## config.mk

```make
export PLATFORM = ihp-sg13g2
export DESIGN_NAME = trap_dump_unit
export DESIGN_NICKNAME = d
export VERILOG_FILES = /design/src/rtl/trap_dump_unit.sv
export SDC_FILE = /design/constraint.sdc
export NUM_CORES = 1
export LEC_CHECK = 0
export ABC_AREA = 1
export ABC_CLOCK_PERIOD_IN_PS = 3900
export BUFFER_PORTS_ARGS = -buffer_cell sg13g2_buf_4
export CELL_PAD_IN_SITES_DETAIL_PLACEMENT = 0
export CELL_PAD_IN_SITES_GLOBAL_PLACEMENT = 1
export CORE_MARGIN = 22
export CORE_UTILIZATION = 48
export DETAILED_ROUTE_END_ITERATION = 8
export PLACE_DENSITY_LB_ADDON = 0.05
export SYNTH_ARGS = -nofsm -noshare
export SYNTH_HDL_FRONTEND = slang
export SYNTH_SLANG_ARGS = --single-unit
```

## constraint.sdc

```tcl
create_clock -name clock -period 3.9 [get_ports clock]
set_input_delay 1.17 -clock clock [delete_from_list [all_inputs] [get_ports clock]]
set_output_delay 1.17 -clock clock [all_outputs]
set_load 0.02 [all_outputs]
```

## src/rtl/trap_dump_unit.sv

```systemverilog
// rtl/trap_dump_unit.sv - trap-triggered DMEM window dump streamed as big-endian words
//
// Watches the fetch stream for TRAP_WORD; on a valid match it halts the
// pipeline, reads DUMP_WORDS words (byte by byte) starting at DUMP_BASE over
// the DMEM debug port and streams them out over a valid/ready interface.
//
// Optional build macro: TRAP_DUMP_CHECKSUM_EN appends one word holding the
// 32-bit sum of all dumped words; dump_last then marks only that word.
//
// Ports:
//   clock, reset        clock and synchronous active-high reset
//   instr, instr_valid  instruction in fetch and its qualifier
//   halt                freezes PC and pipeline registers
//   dmem_rd_en          DMEM debug read strobe
//   dmem_addr           DMEM byte address
//   dmem_rdata          read byte, one cycle after dmem_rd_en
//   dump_valid          dump_data/dump_addr/dump_last valid
//   dump_ready          consumer accepts the word
//   dump_data           assembled word, lowest address in bits 31:24
//   dump_addr           byte address of the word
//   dump_last           final word of the dump
//   done                dump complete, sticky until reset
module trap_dump_unit #(
    parameter logic [31:0] TRAP_WORD  = 32'h44000300,
    parameter int unsigned DUMP_BASE  = 8192,
    parameter int unsigned DUMP_WORDS = 10,
    parameter int unsigned ADDR_W     = 32
) (
    input  logic              clock,
    input  logic              reset,
    input  logic [31:0]       instr,
    input  logic              instr_valid,
    output logic              halt,
    output logic              dmem_rd_en,
    output logic [ADDR_W-1:0] dmem_addr,
    input  logic [7:0]        dmem_rdata,
    output logic              dump_valid,
    input  logic              dump_ready,
    output logic [31:0]       dump_data,
    output logic [ADDR_W-1:0] dump_addr,
    output logic              dump_last,
    output logic              done
);

    typedef enum logic [1:0] {IDLE, READ, SEND, DONE} state_t;

    localparam logic [ADDR_W-1:0] BASE_A = ADDR_W'(DUMP_BASE);
    localparam logic [ADDR_W-1:0] ONE_A  = ADDR_W'(1);
    localparam logic [ADDR_W-1:0] STEP_A = ADDR_W'(4);
    localparam logic [7:0]        LAST_W = 8'(DUMP_WORDS - 1);

    state_t            state;
    logic [7:0]        w;      // word counter
    logic [2:0]        b;      // byte counter within READ
    logic [23:0]       sr;     // first three bytes of the word being assembled
    logic [ADDR_W-1:0] waddr;  // byte address of the current word
`ifdef TRAP_DUMP_CHECKSUM_EN
    logic [31:0]       csum;
`endif

    always_ff @(posedge clock) begin
        if (reset) begin
            state      <= IDLE;
            halt       <= 1'b0;
            dmem_rd_en <= 1'b0;
            dmem_addr  <= '0;
            dump_valid <= 1'b0;
            dump_data  <= '0;
            dump_addr  <= '0;
            dump_last  <= 1'b0;
            done       <= 1'b0;
            w          <= '0;
            b          <= '0;
            sr         <= '0;
            waddr      <= '0;
`ifdef TRAP_DUMP_CHECKSUM_EN
            csum       <= '0;
`endif
        end else begin
            case (state)
                IDLE: begin
                    if (instr_valid && instr == TRAP_WORD) begin
                        halt       <= 1'b1;
                        w          <= '0;
                        b          <= '0;
                        waddr      <= BASE_A;
                        dmem_addr  <= BASE_A;
                        dmem_rd_en <= 1'b1;
`ifdef TRAP_DUMP_CHECKSUM_EN
                        csum       <= '0;
`endif
                        state      <= READ;
                    end
                end
                READ: begin
                    // rdata lags the strobe by one cycle, so the byte read
                    // at b-1 arrives during b.
                    if (b != 3'd0)
                        sr <= {sr[15:0], dmem_rdata};
                    if (b < 3'd3)
                        dmem_addr <= dmem_addr + ONE_A;
                    if (b == 3'd3)
                        dmem_rd_en <= 1'b0;
                    if (b == 3'd4) begin
                        dump_data  <= {sr, dmem_rdata};
                        dump_addr  <= waddr;
                        dump_valid <= 1'b1;
`ifdef TRAP_DUMP_CHECKSUM_EN
                        csum       <= csum + {sr, dmem_rdata};
                        dump_last  <= 1'b0;
`else
                        dump_last  <= (w == LAST_W);
`endif
                        state      <= SEND;
                    end else begin
                        b <= b + 3'd1;
                    end
                end
                SEND: begin
                    if (dump_ready) begin
                        dump_valid <= 1'b0;
                        dump_last  <= 1'b0;
                        if (dump_last) begin
                            done  <= 1'b1;
                            state <= DONE;
                        end
`ifdef TRAP_DUMP_CHECKSUM_EN
                        else if (w == LAST_W) begin
                            // Checksum word goes out immediately, no reads.
                            dump_valid <= 1'b1;
                            dump_data  <= csum;
                            dump_addr  <= waddr + STEP_A;
                            dump_last  <= 1'b1;
                        end
`endif
                        else begin
                            w          <= w + 8'd1;
                            b          <= '0;
                            waddr      <= waddr + STEP_A;
                            dmem_addr  <= waddr + STEP_A;
                            dmem_rd_en <= 1'b1;
                            state      <= READ;
                        end
                    end
                end
                DONE: begin
                    halt <= 1'b1;
                    done <= 1'b1;
                end
                default: state <= IDLE;
            endcase
        end
    end

endmodule

```

Word-level counts from Yosys, hierarchy flattened --
Index checks and enable logic that the tools add are counted.
Cells by class: add/sub/neg operators 4, order comparisons 1, equality and inequality tests 15, muxes and demuxes 34, reductions and logical operators 18
Operators with widths (number):
- 32-bit 2-to-1 mux | 4
- 32-bit case mux with 3 select lines | 1
- 32-bit case mux with 2 select lines | 1
- 32-bit by 1-bit adder with 32-bit output, second input constant | 1
- 32-bit by 3-bit adder with 32-bit output, second input constant | 1
- 32-bit by 31-bit == test with 1-bit output, second input constant | 1
- 8-bit 2-to-1 mux | 3
- 2-bit inequality test, second input constant | 8
- 8-bit case mux with 2 select lines | 1
- 5-bit AND reduction | 3
- 3-bit 2-to-1 mux | 4
- 1-bit 2-to-1 mux | 9
- 3-bit case mux with 3 select lines | 1
- 8-bit by 1-bit adder with 8-bit output, second input constant | 1
- 8-bit by 4-bit == test with 1-bit output, second input constant | 1
- 2-bit 2-to-1 mux | 4
- 1-bit case mux with 2 select lines | 4
- 4-bit AND reduction | 2
- 2-bit nonzero test | 4
- 2-bit case mux with 3 select lines | 1
- 2-bit AND reduction | 3
- 3-bit AND reduction | 2
- 3-bit nonzero test | 2
- 2-bit == test, second input constant | 2
- other kinds (8) | 8
Storage, ports and cells: flip-flop bits (word level) 170, input port bits 44, output and inout port bits 101, logic and storage cells 85

Depth between registers and ports, before layout --
Gate-level depths: netlist of the first run.
word-level depth 4, mapped depth 21, gate-level depth less buffers 21

Worst setup path before layout of the first run --
Ideal clock, no wire load.
kind input to register, start input port instr[23], end register dmem_addr[30], arrival time 2.440 ns, setup slack 1.342 ns, cell stages on the path 13, buffers on the path 2, path through nor4_1 and3_1 and4_1 nand4_1 a21oi_1 nand2_1 inv_1 nand2_1 buf_1 inv_1 buf_1 o21ai_1 nor2_2
On the way: word-level cells in the longest chain between the ends 4
RTL lines:
- start, declared | RTL line 31 | input logic [31:0] instr,
- 32-bit by 31-bit == test with 1-bit output | RTL line 82 | if (instr_valid && instr == TRAP_WORD) begin
- 1-bit logical AND | RTL line 82
- 2-bit inequality test (no source line)
- 5-bit AND reduction (no source line)
- end signal, assigned | RTL line 101 | dmem_addr <= dmem_addr + ONE_A;
- end signal, assigned | RTL line 140 | dmem_addr <= waddr + STEP_A;
- end, declared | RTL line 35 | output logic [ADDR_W-1:0] dmem_addr,
No other way between the ends. A chain may end at the register's enable or synchronous reset.

Worst setup path in the final report of the first run --
start register dmem_addr[1], end register dmem_addr[31]
On the way: word-level cells in the longest chain between the ends 3
RTL lines:
- 32-bit by 1-bit adder with 32-bit output | RTL line 101
- 32-bit 2-to-1 mux | RTL line 100 | if (b < 3'd3)
- 32-bit case mux with 3 select lines | RTL line 80 | case (state)
No other way between the ends. The select of a mux whose other input is x is not followed.

==> results of run 1 <==
[worst max-delay path, cell delays in order (launching register included)]
cell and delay (ns):
dfrbpq_1 0.22, nand3_1 0.17, nor2_2 0.13, nand2_2 0.07
nor2_2 0.11, nand3_1 0.16, nor2_2 0.11, nand4_1 0.24
nor3_2 0.15, nand4_1 0.25, nor3_2 0.15, nand3_1 0.20
nor3_2 0.16, nand3_1 0.23, nor3_2 0.25, nand2_1 0.10
nand2_1 0.06, nand2_2 0.05, nand2_2 0.04, nand2_2 0.06
nor2b_2 0.06, nor2b_2 0.03
[logic make-up after synthesis]
| kind of cell | share of synthesized area |
|---|---|
| simple gates | 0.177 |
| compound gates | 0.187 |
| other cells | 0.000998 |
| flops | 0.559 |
| buf+inv | 0.0764 |
[worst paths after layout]
kind                                       to  slack, ns  cells past startpoint
worst min register to register           w[7]       0.27                      1
worst min-delay path                     w[7]       0.27                      1
worst max register to register  dmem_addr[31]       0.80                     21
worst max-delay path            dmem_addr[31]       0.80                     21
[power groups by stage]
stage | sequential [mW] | clock, mW | combinational, mW
finish | 2.97 | 1.78 | 1.44
detailed placement | 2.99 | 0 | 1.45
floorplan | 3.09 | 0 | 0.693
CTS | 2.97 | 1.80 | 1.46
global route | 3.00 | 1.88 | 1.60
global placement | 2.99 | 0 | 1.43
[registers in the layout (all words and copies together), names as in the netlist, 2 cells and up]
register   count
sr            24
dmem_addr     32
state          2
dump_addr     30
w              8
dump_data     32
b              3
waddr         30
[final cells by class]
cell class	instances	area [µm²]	area share
Tie cell	168	1220	0.0627
Sequential cell	166	8130	0.418
Inverter	127	697	0.0358
Clock buffer	49	1500	0.0774
Timing Repair Buffer	212	2570	0.132
Clock inverter	6	32.7	0.00168
Multi-Input combinational cell	589	5280	0.272
[layout by cell type, fill, tap and decap left out, types with 4 or more instances in the layout]
master and n:
and2_1 6, nand2b_1 7, nand3_1 30, nand4_1 9, nor2_2 4, buf_4 142
nor3_1 44, tiehi 166, buf_16 16, nand2_1 81, nand2_2 5, nor2_1 89
buf_1 70, buf_8 33, a21oi_1 128, a221oi_1 17, o21ai_1 141, nor4_1 6
dfrbpq_1 166, inv_1 132, nor3_2 11
[metrics by stage]
stage	worst slack (ns)	hold slack (ns)	total power, mW
5_1_grt	0.373	0.282	6.48
2_1_floorplan	1.34	0.251	3.78
6_report	0.801	0.268	6.19
3_5_place_dp	0.763	0.265	4.44
3_3_place_gp	0.750	0.263	4.42
4_1_cts	0.811	0.272	6.23
[per-layer routing]
metal	vias up	GRT usage	wire length (µm)
Metal1	3871	-	-
Metal2	3103	0.209	15700
Metal3	74	0.145	14500
Metal4	2	0	394
Metal5	-	0	6
==> flow_summary.json, run 1 <==
{
  "die_height_um": 218,
  "cp.required_ns": 4.16,
  "routed-via-count": 7050,
  "hp-start": "w[7]",
  "end_kind": "flop",
  "rsz0062_at_grt": "no",
  "cts_tree": "done",
  "x_dimension_of_the_die_um": 218,
  "cp.arrival_ns": 3.36,
  "cts.repair.resized": 0,
  "post_layout_nonfiller_instances": 1317,
  "synth.top_cell.area_share": 0.559,
  "post_drt_wl_per_cell_um": 23.3,
  "synth_most_common_cell": "dfrbpq_1",
  "violations_in_the_final_reports": "max-fanout violations",
  "finClkSkew_ns": 0.00557,
  "hold_viol_final": 0,
  "tap-cell-count": 0,
  "ir_drop_uv": 6470,
  "detail_route.vias_per_cell": 5.35,
  "place.detailed.instances": 1262,
  "worst-path-max-fanout": 6,
  "route.antenna.remaining_nets": 0,
  "std_cell_rows": 45,
  "die_area_mm2": 0.0475,
  "vias_in_the_first_global_route": 7279,
  "post_layout_min_period_ns": 3.10,
  "initial_drc_count": 276,
  "yosysWarnings": 1,
  "tightest_slew_ns": 0.513,
  "routed_wl_um": 30700,
  "synthFlopType": "dfrbpq_1",
  "place_congestion": 0.611,
  "num_io_pins": 145,
  "p_int_mw": 4.59,
  "synth_seq_cells": 166,
  "ys_types": 28,
  "synth_cell_count_leaders": "dfrbpq_1 (166), o21ai_1 (141), a21oi_1 (128)",
  "synthesis_to_finish_area_growth_pct": 33.7,
  "place_area_mm2": 0.0179,
  "fin_util": 0.658,
  "power_leakage_nw": 749,
  "finalSetupViolCount": 0,
  "initial_utilization": 0.492,
  "cts_buffer_depth": 3,
  "startpoint_type": "flop",
  "critical_path_class": "reg2reg",
  "antenna_found_initial": 0,
  "max_freq_mhz": 323,
  "cts_root_buf": "buf_8",
  "final_area_mm2": 0.0194,
  "power.switching_mw": 1.60,
  "synth-seq-area-share": 0.559,
  "cts_post_setup_buffers_inserted": 0,
  "combPwrFrac": 0.233,
  "clock-sinks": 166,
  "mappedNetlistArea_mm2": 0.0145,
  "setup-tns-final_ns": 0,
  "netlist_instances": 939,
  "grt_remaining_overflow": 0,
  "drive_above_1_share": 0.163,
  "syn-mean-instance-area_um2": 15.5,
  "ctsHtreeMaxLevel": 5,
  "crit-reg2reg-launch": "dmem_addr[1]",
  "synth.largest_area_cell": "dfrbpq_1",
  "max_cap_violations": 0,
  "nFillCells": 1510,
  "path_clk_slew_ns": 0.03,
  "dr.pass1.iters": 4,
  "sw_frac_of_total": 0.258,
  "outcome": "complete, but fails checks",
  "slew_viol_final": 0,
  "placeableCoreArea_mm2": 0.0296,
  "hold_fix_buffers_at_cts": 0,
  "tritoncts.num_buffers": 49,
  "global_route.usage.total": 0.0869,
  "clockPowerShare": 0.287,
  "timing.final.crit_share": 0.795,
  "cp-startpoint": "dmem_addr[1]",
  "port-buffer-count": 142,
  "slew-limit-headroom": 0.795,
  "drcViolationCount": 0,
  "grt_first_pass_wirelength_um": 48200,
  "nNetsFinal": 1357,
  "detailedPlacementHpwl_um": 24500,
  "grt_start_max_net_pins": 17,
  "antennaDiodeCount": 0,
  "power.sequential.fraction": 0.480,
  "drv_fanout": 1,
  "pwr_density_cell_mw_per_mm2": 318,
  "synth_area_leaders": "dfrbpq_1 (56%), o21ai_1 (8.8%), a21oi_1 (8.0%)",
  "hp-class": "reg2reg",
  "clk_latency_ns": 0.37
}
Note: power is estimated with default switching activity, not from simulation.
==> inputs of run 2 (changes only) <==
ABC_CLOCK_PERIOD_IN_PS = 2700   (was 3900)
CORE_UTILIZATION = 40   (was 48)
clock period = 2.7 ns   (was 3.9 ns; I/O delays follow)
==> run 2 against run 1 <==
  * The run still ends with max-fanout violations unresolved
  * Design area up 2.4%
  * Clock power increased by 45%
  * Combinational power grew 48%
  * Clock skew grew 0.0086 ns
  * Critical path depth fell by 1
  * Clock-buffer cell count stayed put
  * Critical endpoint is now dmem_addr[30]
  * Largest cell class unchanged
==> flow_summary.json, run 2 (synthesis gave the netlist of run 1 again) <==
{
  "critical_path_class": "reg2reg",
  "crit_path_frequent_cell": "nor3_2",
  "mostFrequentLayoutCell": "tiehi",
  "worst-path-max-fanout": 6,
  "synthesis_to_finish_area_growth_pct": 36.9,
  "violations_in_the_final_reports": "max-fanout violations",
  "rsz0062_at_grt": "yes",
  "grt_first_pass_wirelength_um": 48700,
  "cts_root_buf": "buf_8",
  "dr.pass1.iters": 4,
  "path_clk_slew_ns": 0.03,
  "tritoncts.num_buffers": 49,
  "finalSetupViolCount": 0,
  "cts_buffer_depth": 3,
  "sw_frac_of_total": 0.258,
  "registers_with_the_highest_flip_flop_counts": "dmem_addr (32), dump_data (32)",
  "cp.required_ns": 2.96,
  "place_congestion": 0.585,
  "num_io_pins": 145,
  "place_worst_setup_slack_ns": 0.0935,
  "area.sequential_mm2": 0.00814,
  "timing.final.crit_share": 0.948,
  "tap-cell-count": 0,
  "grt_start_max_net_pins": 17,
  "initial_drc_count": 278,
  "power.sequential.fraction": 0.477,
  "port-buffer-count": 142,
  "drive_above_1_share": 0.174,
  "startpoint_type": "flop",
  "ir_drop_uv": 7730,
  "multi_input_comb_area_mm2": 0.00531,
  "p_int_mw": 6.67,
  "global_route.usage.total": 0.0768,
  "initial_utilization": 0.404,
  "power.switching_mw": 2.32,
  "end_kind": "flop",
  "detail_route.vias_per_cell": 5.23,
  "tightest_slew_ns": 0.350,
  "clock-sinks": 166,
  "route.antenna.remaining_nets": 0,
  "ctsHtreeMaxLevel": 5,
  "hold_fix_buffers_at_cts": 0,
  "routed-via-count": 7172,
  "antennaDiodeCount": 0,
  "die_area_mm2": 0.0551,
  "placeableCoreArea_mm2": 0.0360,
  "routed_wl_um": 31700,
  "combPwrFrac": 0.236,
  "die_height_um": 235,
  "clk_latency_ns": 0.38,
  "final_cell_mix": "tiehi (166), dfrbpq_1 (164), buf_4 (143)",
  "power_leakage_nw": 1120,
  "critPathMaxStageDelay_ns": 0.20,
  "max_cap_violations": 0,
  "routed-wl-metal3_um": 15300,
  "drv_fanout": 1,
  "max_freq_mhz": 391,
  "grt_remaining_overflow": 0,
  "drcViolationCount": 0,
  "antenna_found_initial": 0,
  "worst_setup_margin_ns": 0.140,
  "vias_in_the_first_global_route": 7440,
  "nFillCells": 2033,
  "slew_viol_final": 0,
  "clockPowerShare": 0.287,
  "post_drt_wl_per_cell_um": 23.2,
  "x_dimension_of_the_die_um": 235,
  "post_layout_min_period_ns": 2.56,
  "slew-limit-headroom": 0.861,
  "nNetsFinal": 1411,
  "cts_tree": "done",
  "pwr_density_cell_mw_per_mm2": 452,
  "finClkSkew_ns": 0.0142,
  "detailedPlacementHpwl_um": 25300,
  "metal4_wirelength_um": 511,
  "setup-tns-final_ns": 0,
  "metal2_wire_length_um": 15900,
  "cp.arrival_ns": 2.82,
  "crit_path_cell_trace": "nand3_1, nor2_2, nand2_2, nor2_2, nand3_1, nor2_2, nand4_1, nor3_2, nand4_1, nor3_2, nand3_1, nor3_2, nand3_1, nor3_2, buf_8, nand2_2, nor3_2, nor2_1, a21oi_2, nor2_2",
  "outcome": "complete, but fails checks",
  "hp-class": "reg2reg",
  "std_cell_rows": 50,
  "cpMaxStageDelayCell": "dfrbpq_2",
  "hold_viol_final": 0
}
==> run 2: metal layers <==
layer | GRT usage | vias to the layer above | part of all wire
Metal3 | 0.135 | 90 | 0.48
Metal2 | 0.176 | 3094 | 0.50
Metal5 | 0 | - | 0.00022
Metal1 | - | 3986 | -
Metal4 | 0.000960 | 2 | 0.016
==> run 2: critical path: cells and delay by family, from the launching register on <==
kind	cells	cell delay (ns)
and+or+nand+nor	18	2.07
AOI/OAI and AO/OA	1	0.07
buffers and inverters	1	0.11
DFF	1	0.20
==> run 2: path summary, 6_finish.rpt <==
path	start	to	slack, ns	depth (start not counted)
setup / recovery	dmem_addr[1]	dmem_addr[30]	0.14	20
hold / removal	sr[21]	dump_data[29]	0.28	2
setup reg to reg	dmem_addr[1]	dmem_addr[30]	0.14	20
hold reg to reg	sr[21]	dump_data[29]	0.28	2
==> run 2: final cells by class <==
| class | count | share of cell area |
|---|---|---|
| multi-input combinational | 589 | 0.267 |
| inverter | 127 | 0.0351 |
| sequential | 166 | 0.409 |
| clock inverter | 6 | 0.00164 |
| tie | 168 | 0.0613 |
| timing repair buffer | 266 | 0.151 |
| clock buffer | 49 | 0.0756 |
==> run 2: what timing repair did <==
action / 4_1_cts / 5_1_grt
setup buffers: 0 / 18
endpoints found under the setup margin: 0 / 8
resized for setup: 0 / 11
==> run 2: metrics by stage <==
step           power (mW)  std cells  area [µm²]   util  hold WS, ns
2_1_floorplan        5.47       1105       15700      -        0.251
5_1_grt              9.46       1371       19900  0.553        0.282
3_5_place_dp         6.47       1298       18200  0.505        0.281
4_1_cts              9.08       1353       19700  0.548        0.288
3_3_place_gp         6.47       1298       18200  0.505        0.266
6_report             9.00       1371       19900  0.553        0.280
==> run 2: power by group through the flow <==
stage	sequential (mW)	clock, mW	combinational [mW]
final	4.29	2.58	2.13
after global placement	4.33	0	2.14
after detailed placement	4.32	0	2.15
after floorplan	4.46	0	1.00
after global routing	4.34	2.74	2.38
after CTS	4.30	2.63	2.16
==> inputs of run 3 (changes only) <==
CORE_UTILIZATION = 35   (was 40)
CTS_BUF_LIST = sg13g2_buf_16   (was default)
==> run 3 against run 2 <==
  * The run still ends with max-fanout violations unresolved
  * Global-route usage is 0.43 points lower
  * Sequential share of layout area is 1.4 points lower
  * Core utilization is 4.7 points lower
  * Worst setup slack better by 0.033 ns
  * Register-to-register slack better by 0.03 ns
  * Sequential cell count stayed put
  * Clock skew is 0.0081 ns lower
  * Worst hold slack worse by 0.012 ns
==> flow_summary.json, run 3 (synthesis gave the netlist of run 1 again) <==
{
  "detail_route.vias_per_cell": 5.24,
  "finClkSkew_ns": 0.00604,
  "global_route.usage.metal2": 0.163,
  "outcome": "complete, but fails checks",
  "post_drt_wl_per_cell_um": 24.4,
  "clockPowerShare": 0.357,
  "place_congestion": 0.573,
  "combPwrFrac": 0.218,
  "rsz0062_at_grt": "yes",
  "critPathMaxStageDelay_ns": 0.20,
  "post_layout_min_period_ns": 2.53,
  "registers_with_the_highest_flip_flop_counts": "dmem_addr (32), dump_data (32)",
  "slew-limit-headroom": 0.835,
  "drcViolationCount": 0,
  "initial_utilization": 0.357,
  "hold_fix_buffers_at_cts": 0,
  "antennaDiodeCount": 0,
  "antenna_found_initial": 0,
  "x_dimension_of_the_die_um": 248,
  "min_to": "w[7]",
  "global_route.usage.total": 0.0725,
  "finalSetupViolCount": 0,
  "worst-path-max-fanout": 4,
  "hp-class": "reg2reg",
  "num_io_pins": 145,
  "max_cap_violations": 0,
  "cts_tree": "done",
  "finalHoldWorstSlack_ns": 0.267,
  "grt_busiest_layer": "Metal2",
  "routed_wl_um": 33100,
  "cts_root_buf": "buf_16",
  "crit-reg2reg-launch": "waddr[2]",
  "grt_start_max_net_pins": 17,
  "crit_family": "simple AND/OR/NAND/NOR gates",
  "crit_path_cell_trace": "nand2_2, nor3_2, nand4_1, buf_2, nor3_2, nand4_1, nor3_2, nand4_1, buf_2, nor3_2, nand4_1, nor3_2, nand3_1, buf_1, nor3_2, nand2_2, nand2_2, nand3_1, nand2_2, nor2b_2, nor2b_2",
  "clk_latency_ns": 0.29,
  "p_int_mw": 7.61,
  "end_kind": "flop",
  "cp.arrival_ns": 2.70,
  "metal2_wire_length_um": 16400,
  "ir_drop_uv": 8860,
  "die_area_mm2": 0.0614,
  "pwr_density_cell_mw_per_mm2": 491,
  "critical_path_class": "reg2reg",
  "place_worst_setup_slack_ns": 0.0365,
  "timing.final.crit_share": 0.936,
  "std_cell_rows": 53,
  "power.sequential.fraction": 0.425,
  "mostFrequentLayoutCell": "tiehi",
  "nNetsFinal": 1401,
  "crit_path_frequent_cell": "nor3_2",
  "startpoint_type": "flop",
  "r2r_cells": 21,
  "dr.pass1.iters": 4,
  "synthesis_to_finish_area_growth_pct": 41.9,
  "tritoncts.num_buffers": 49,
  "final_cell_mix": "tiehi (166), dfrbpq_1 (164), buf_4 (144)",
  "metal4_wirelength_um": 267,
  "grt_first_pass_wirelength_um": 50800,
  "drive_above_1_share": 0.177,
  "sw_frac_of_total": 0.249,
  "violations_in_the_final_reports": "max-fanout violations",
  "port-buffer-count": 142,
  "reg2reg_slack_ns": 0.17,
  "grt_remaining_overflow": 0,
  "worst_setup_margin_ns": 0.172,
  "ctsHtreeMaxLevel": 5,
  "cts_buffer_depth": 3,
  "cpMaxStageDelayCell": "dfrbpq_2",
  "vias_in_the_first_global_route": 7555,
  "tightest_slew_ns": 0.413,
  "tap-cell-count": 0,
  "die_height_um": 248,
  "worst_hold_path.num_cells": 1,
  "power_leakage_nw": 1390,
  "route.antenna.remaining_nets": 0,
  "hp-start": "w[7]",
  "initial_drc_count": 273,
  "routed-wl-metal3_um": 16500,
  "power.switching_mw": 2.53,
  "cp.required_ns": 2.87,
  "clock-sinks": 166,
  "routed-via-count": 7129,
  "path_clk_slew_ns": 0.02,
  "max_freq_mhz": 396,
  "slew_viol_final": 0,
  "grt.metal4_usage": 0,
  "cp_num_buf_inv": 3,
  "hold_viol_final": 0,
  "global_route.usage.metal3": 0.130,
  "drv_fanout": 1,
  "placeableCoreArea_mm2": 0.0408,
  "regToRegEndpoint": "dmem_addr[31]",
  "detailedPlacementHpwl_um": 26500
}
==> run 3: cell count changes in the layout (fill, tap and decap cells not counted), moves of 2 or more <==
| cell | change |
|---|---|
| buf_16 | +33 |
| buf_8 | -28 |
| buf_1 | -15 |
| nand2_1 | +2 |
| nand2_2 | -2 |
==> run 3: how the worst max path moves through the flow <==
stage                     cells past startpoint             to          from
after CTS                                    17      waddr[31]      waddr[2]
after floorplan                              21  dmem_addr[31]  dmem_addr[2]
after global placement                       17      waddr[31]      waddr[2]
after global routing                         19      waddr[31]      waddr[2]
final                                        21  dmem_addr[31]      waddr[2]
after detailed placement                     19  dmem_addr[31]      waddr[2]
==> run 3: worst reg2reg max path, stage by stage, from the launching register on <==
cell,delay [ns]
dfrbpq_2,0.20
nand2_2,0.06
nor3_2,0.09
nand4_1,0.11
buf_2,0.11
nor3_2,0.12
nand4_1,0.20
nor3_2,0.13
nand4_1,0.13
buf_2,0.11
nor3_2,0.08
nand4_1,0.15
nor3_2,0.13
nand3_1,0.16
buf_1,0.10
nor3_2,0.12
nand2_2,0.08
nand2_2,0.04
nand3_1,0.14
nand2_2,0.07
nor2b_2,0.04
nor2b_2,0.04
==> run 3: what timing repair did <==
action,4_1_cts,5_1_grt
setup endpoints to repair,0,13
gates resized for setup,0,8
setup buffers,0,12
==> run 3: metrics by stage <==
stage          std cells  utilization  TNS, ns  area, µm²  total power [mW]
3_5_place_dp        1294        0.447        0      18200              6.58
2_1_floorplan       1105            -        0      15700              5.47
4_1_cts             1349        0.503        0      20500              10.2
6_report            1361        0.506        0      20600              10.1
3_3_place_gp        1294        0.447        0      18200              6.58
5_1_grt             1361        0.506   -0.266      20600              10.6
==> run 3: routing by layer <==
layer,share of wire,vias up
Metal5,0,-
Metal4,0.0081,0
Metal3,0.50,37
Metal2,0.49,3127
Metal1,-,3965
==> run 3: power by group through the flow <==
stage          sequential, mW  clock, mW  combinational, mW
6_report                 4.31       3.62               2.21
5_1_grt                  4.36       3.77               2.48
4_1_cts                  4.31       3.66               2.25
3_5_place_dp             4.34          0               2.24
3_3_place_gp             4.34          0               2.24
2_1_floorplan            4.46          0               1.00
==> run 3: final cells by class <==
type | instances | area (µm²)
Tie cell | 168 | 1220
Inverter | 127 | 700
Clock buffer | 49 | 2220
Fill cell | 2394 | 20100
Clock inverter | 6 | 32.7
Multi-Input combinational cell | 589 | 5300
Sequential cell | 166 | 8140
Timing Repair Buffer | 256 | 3020
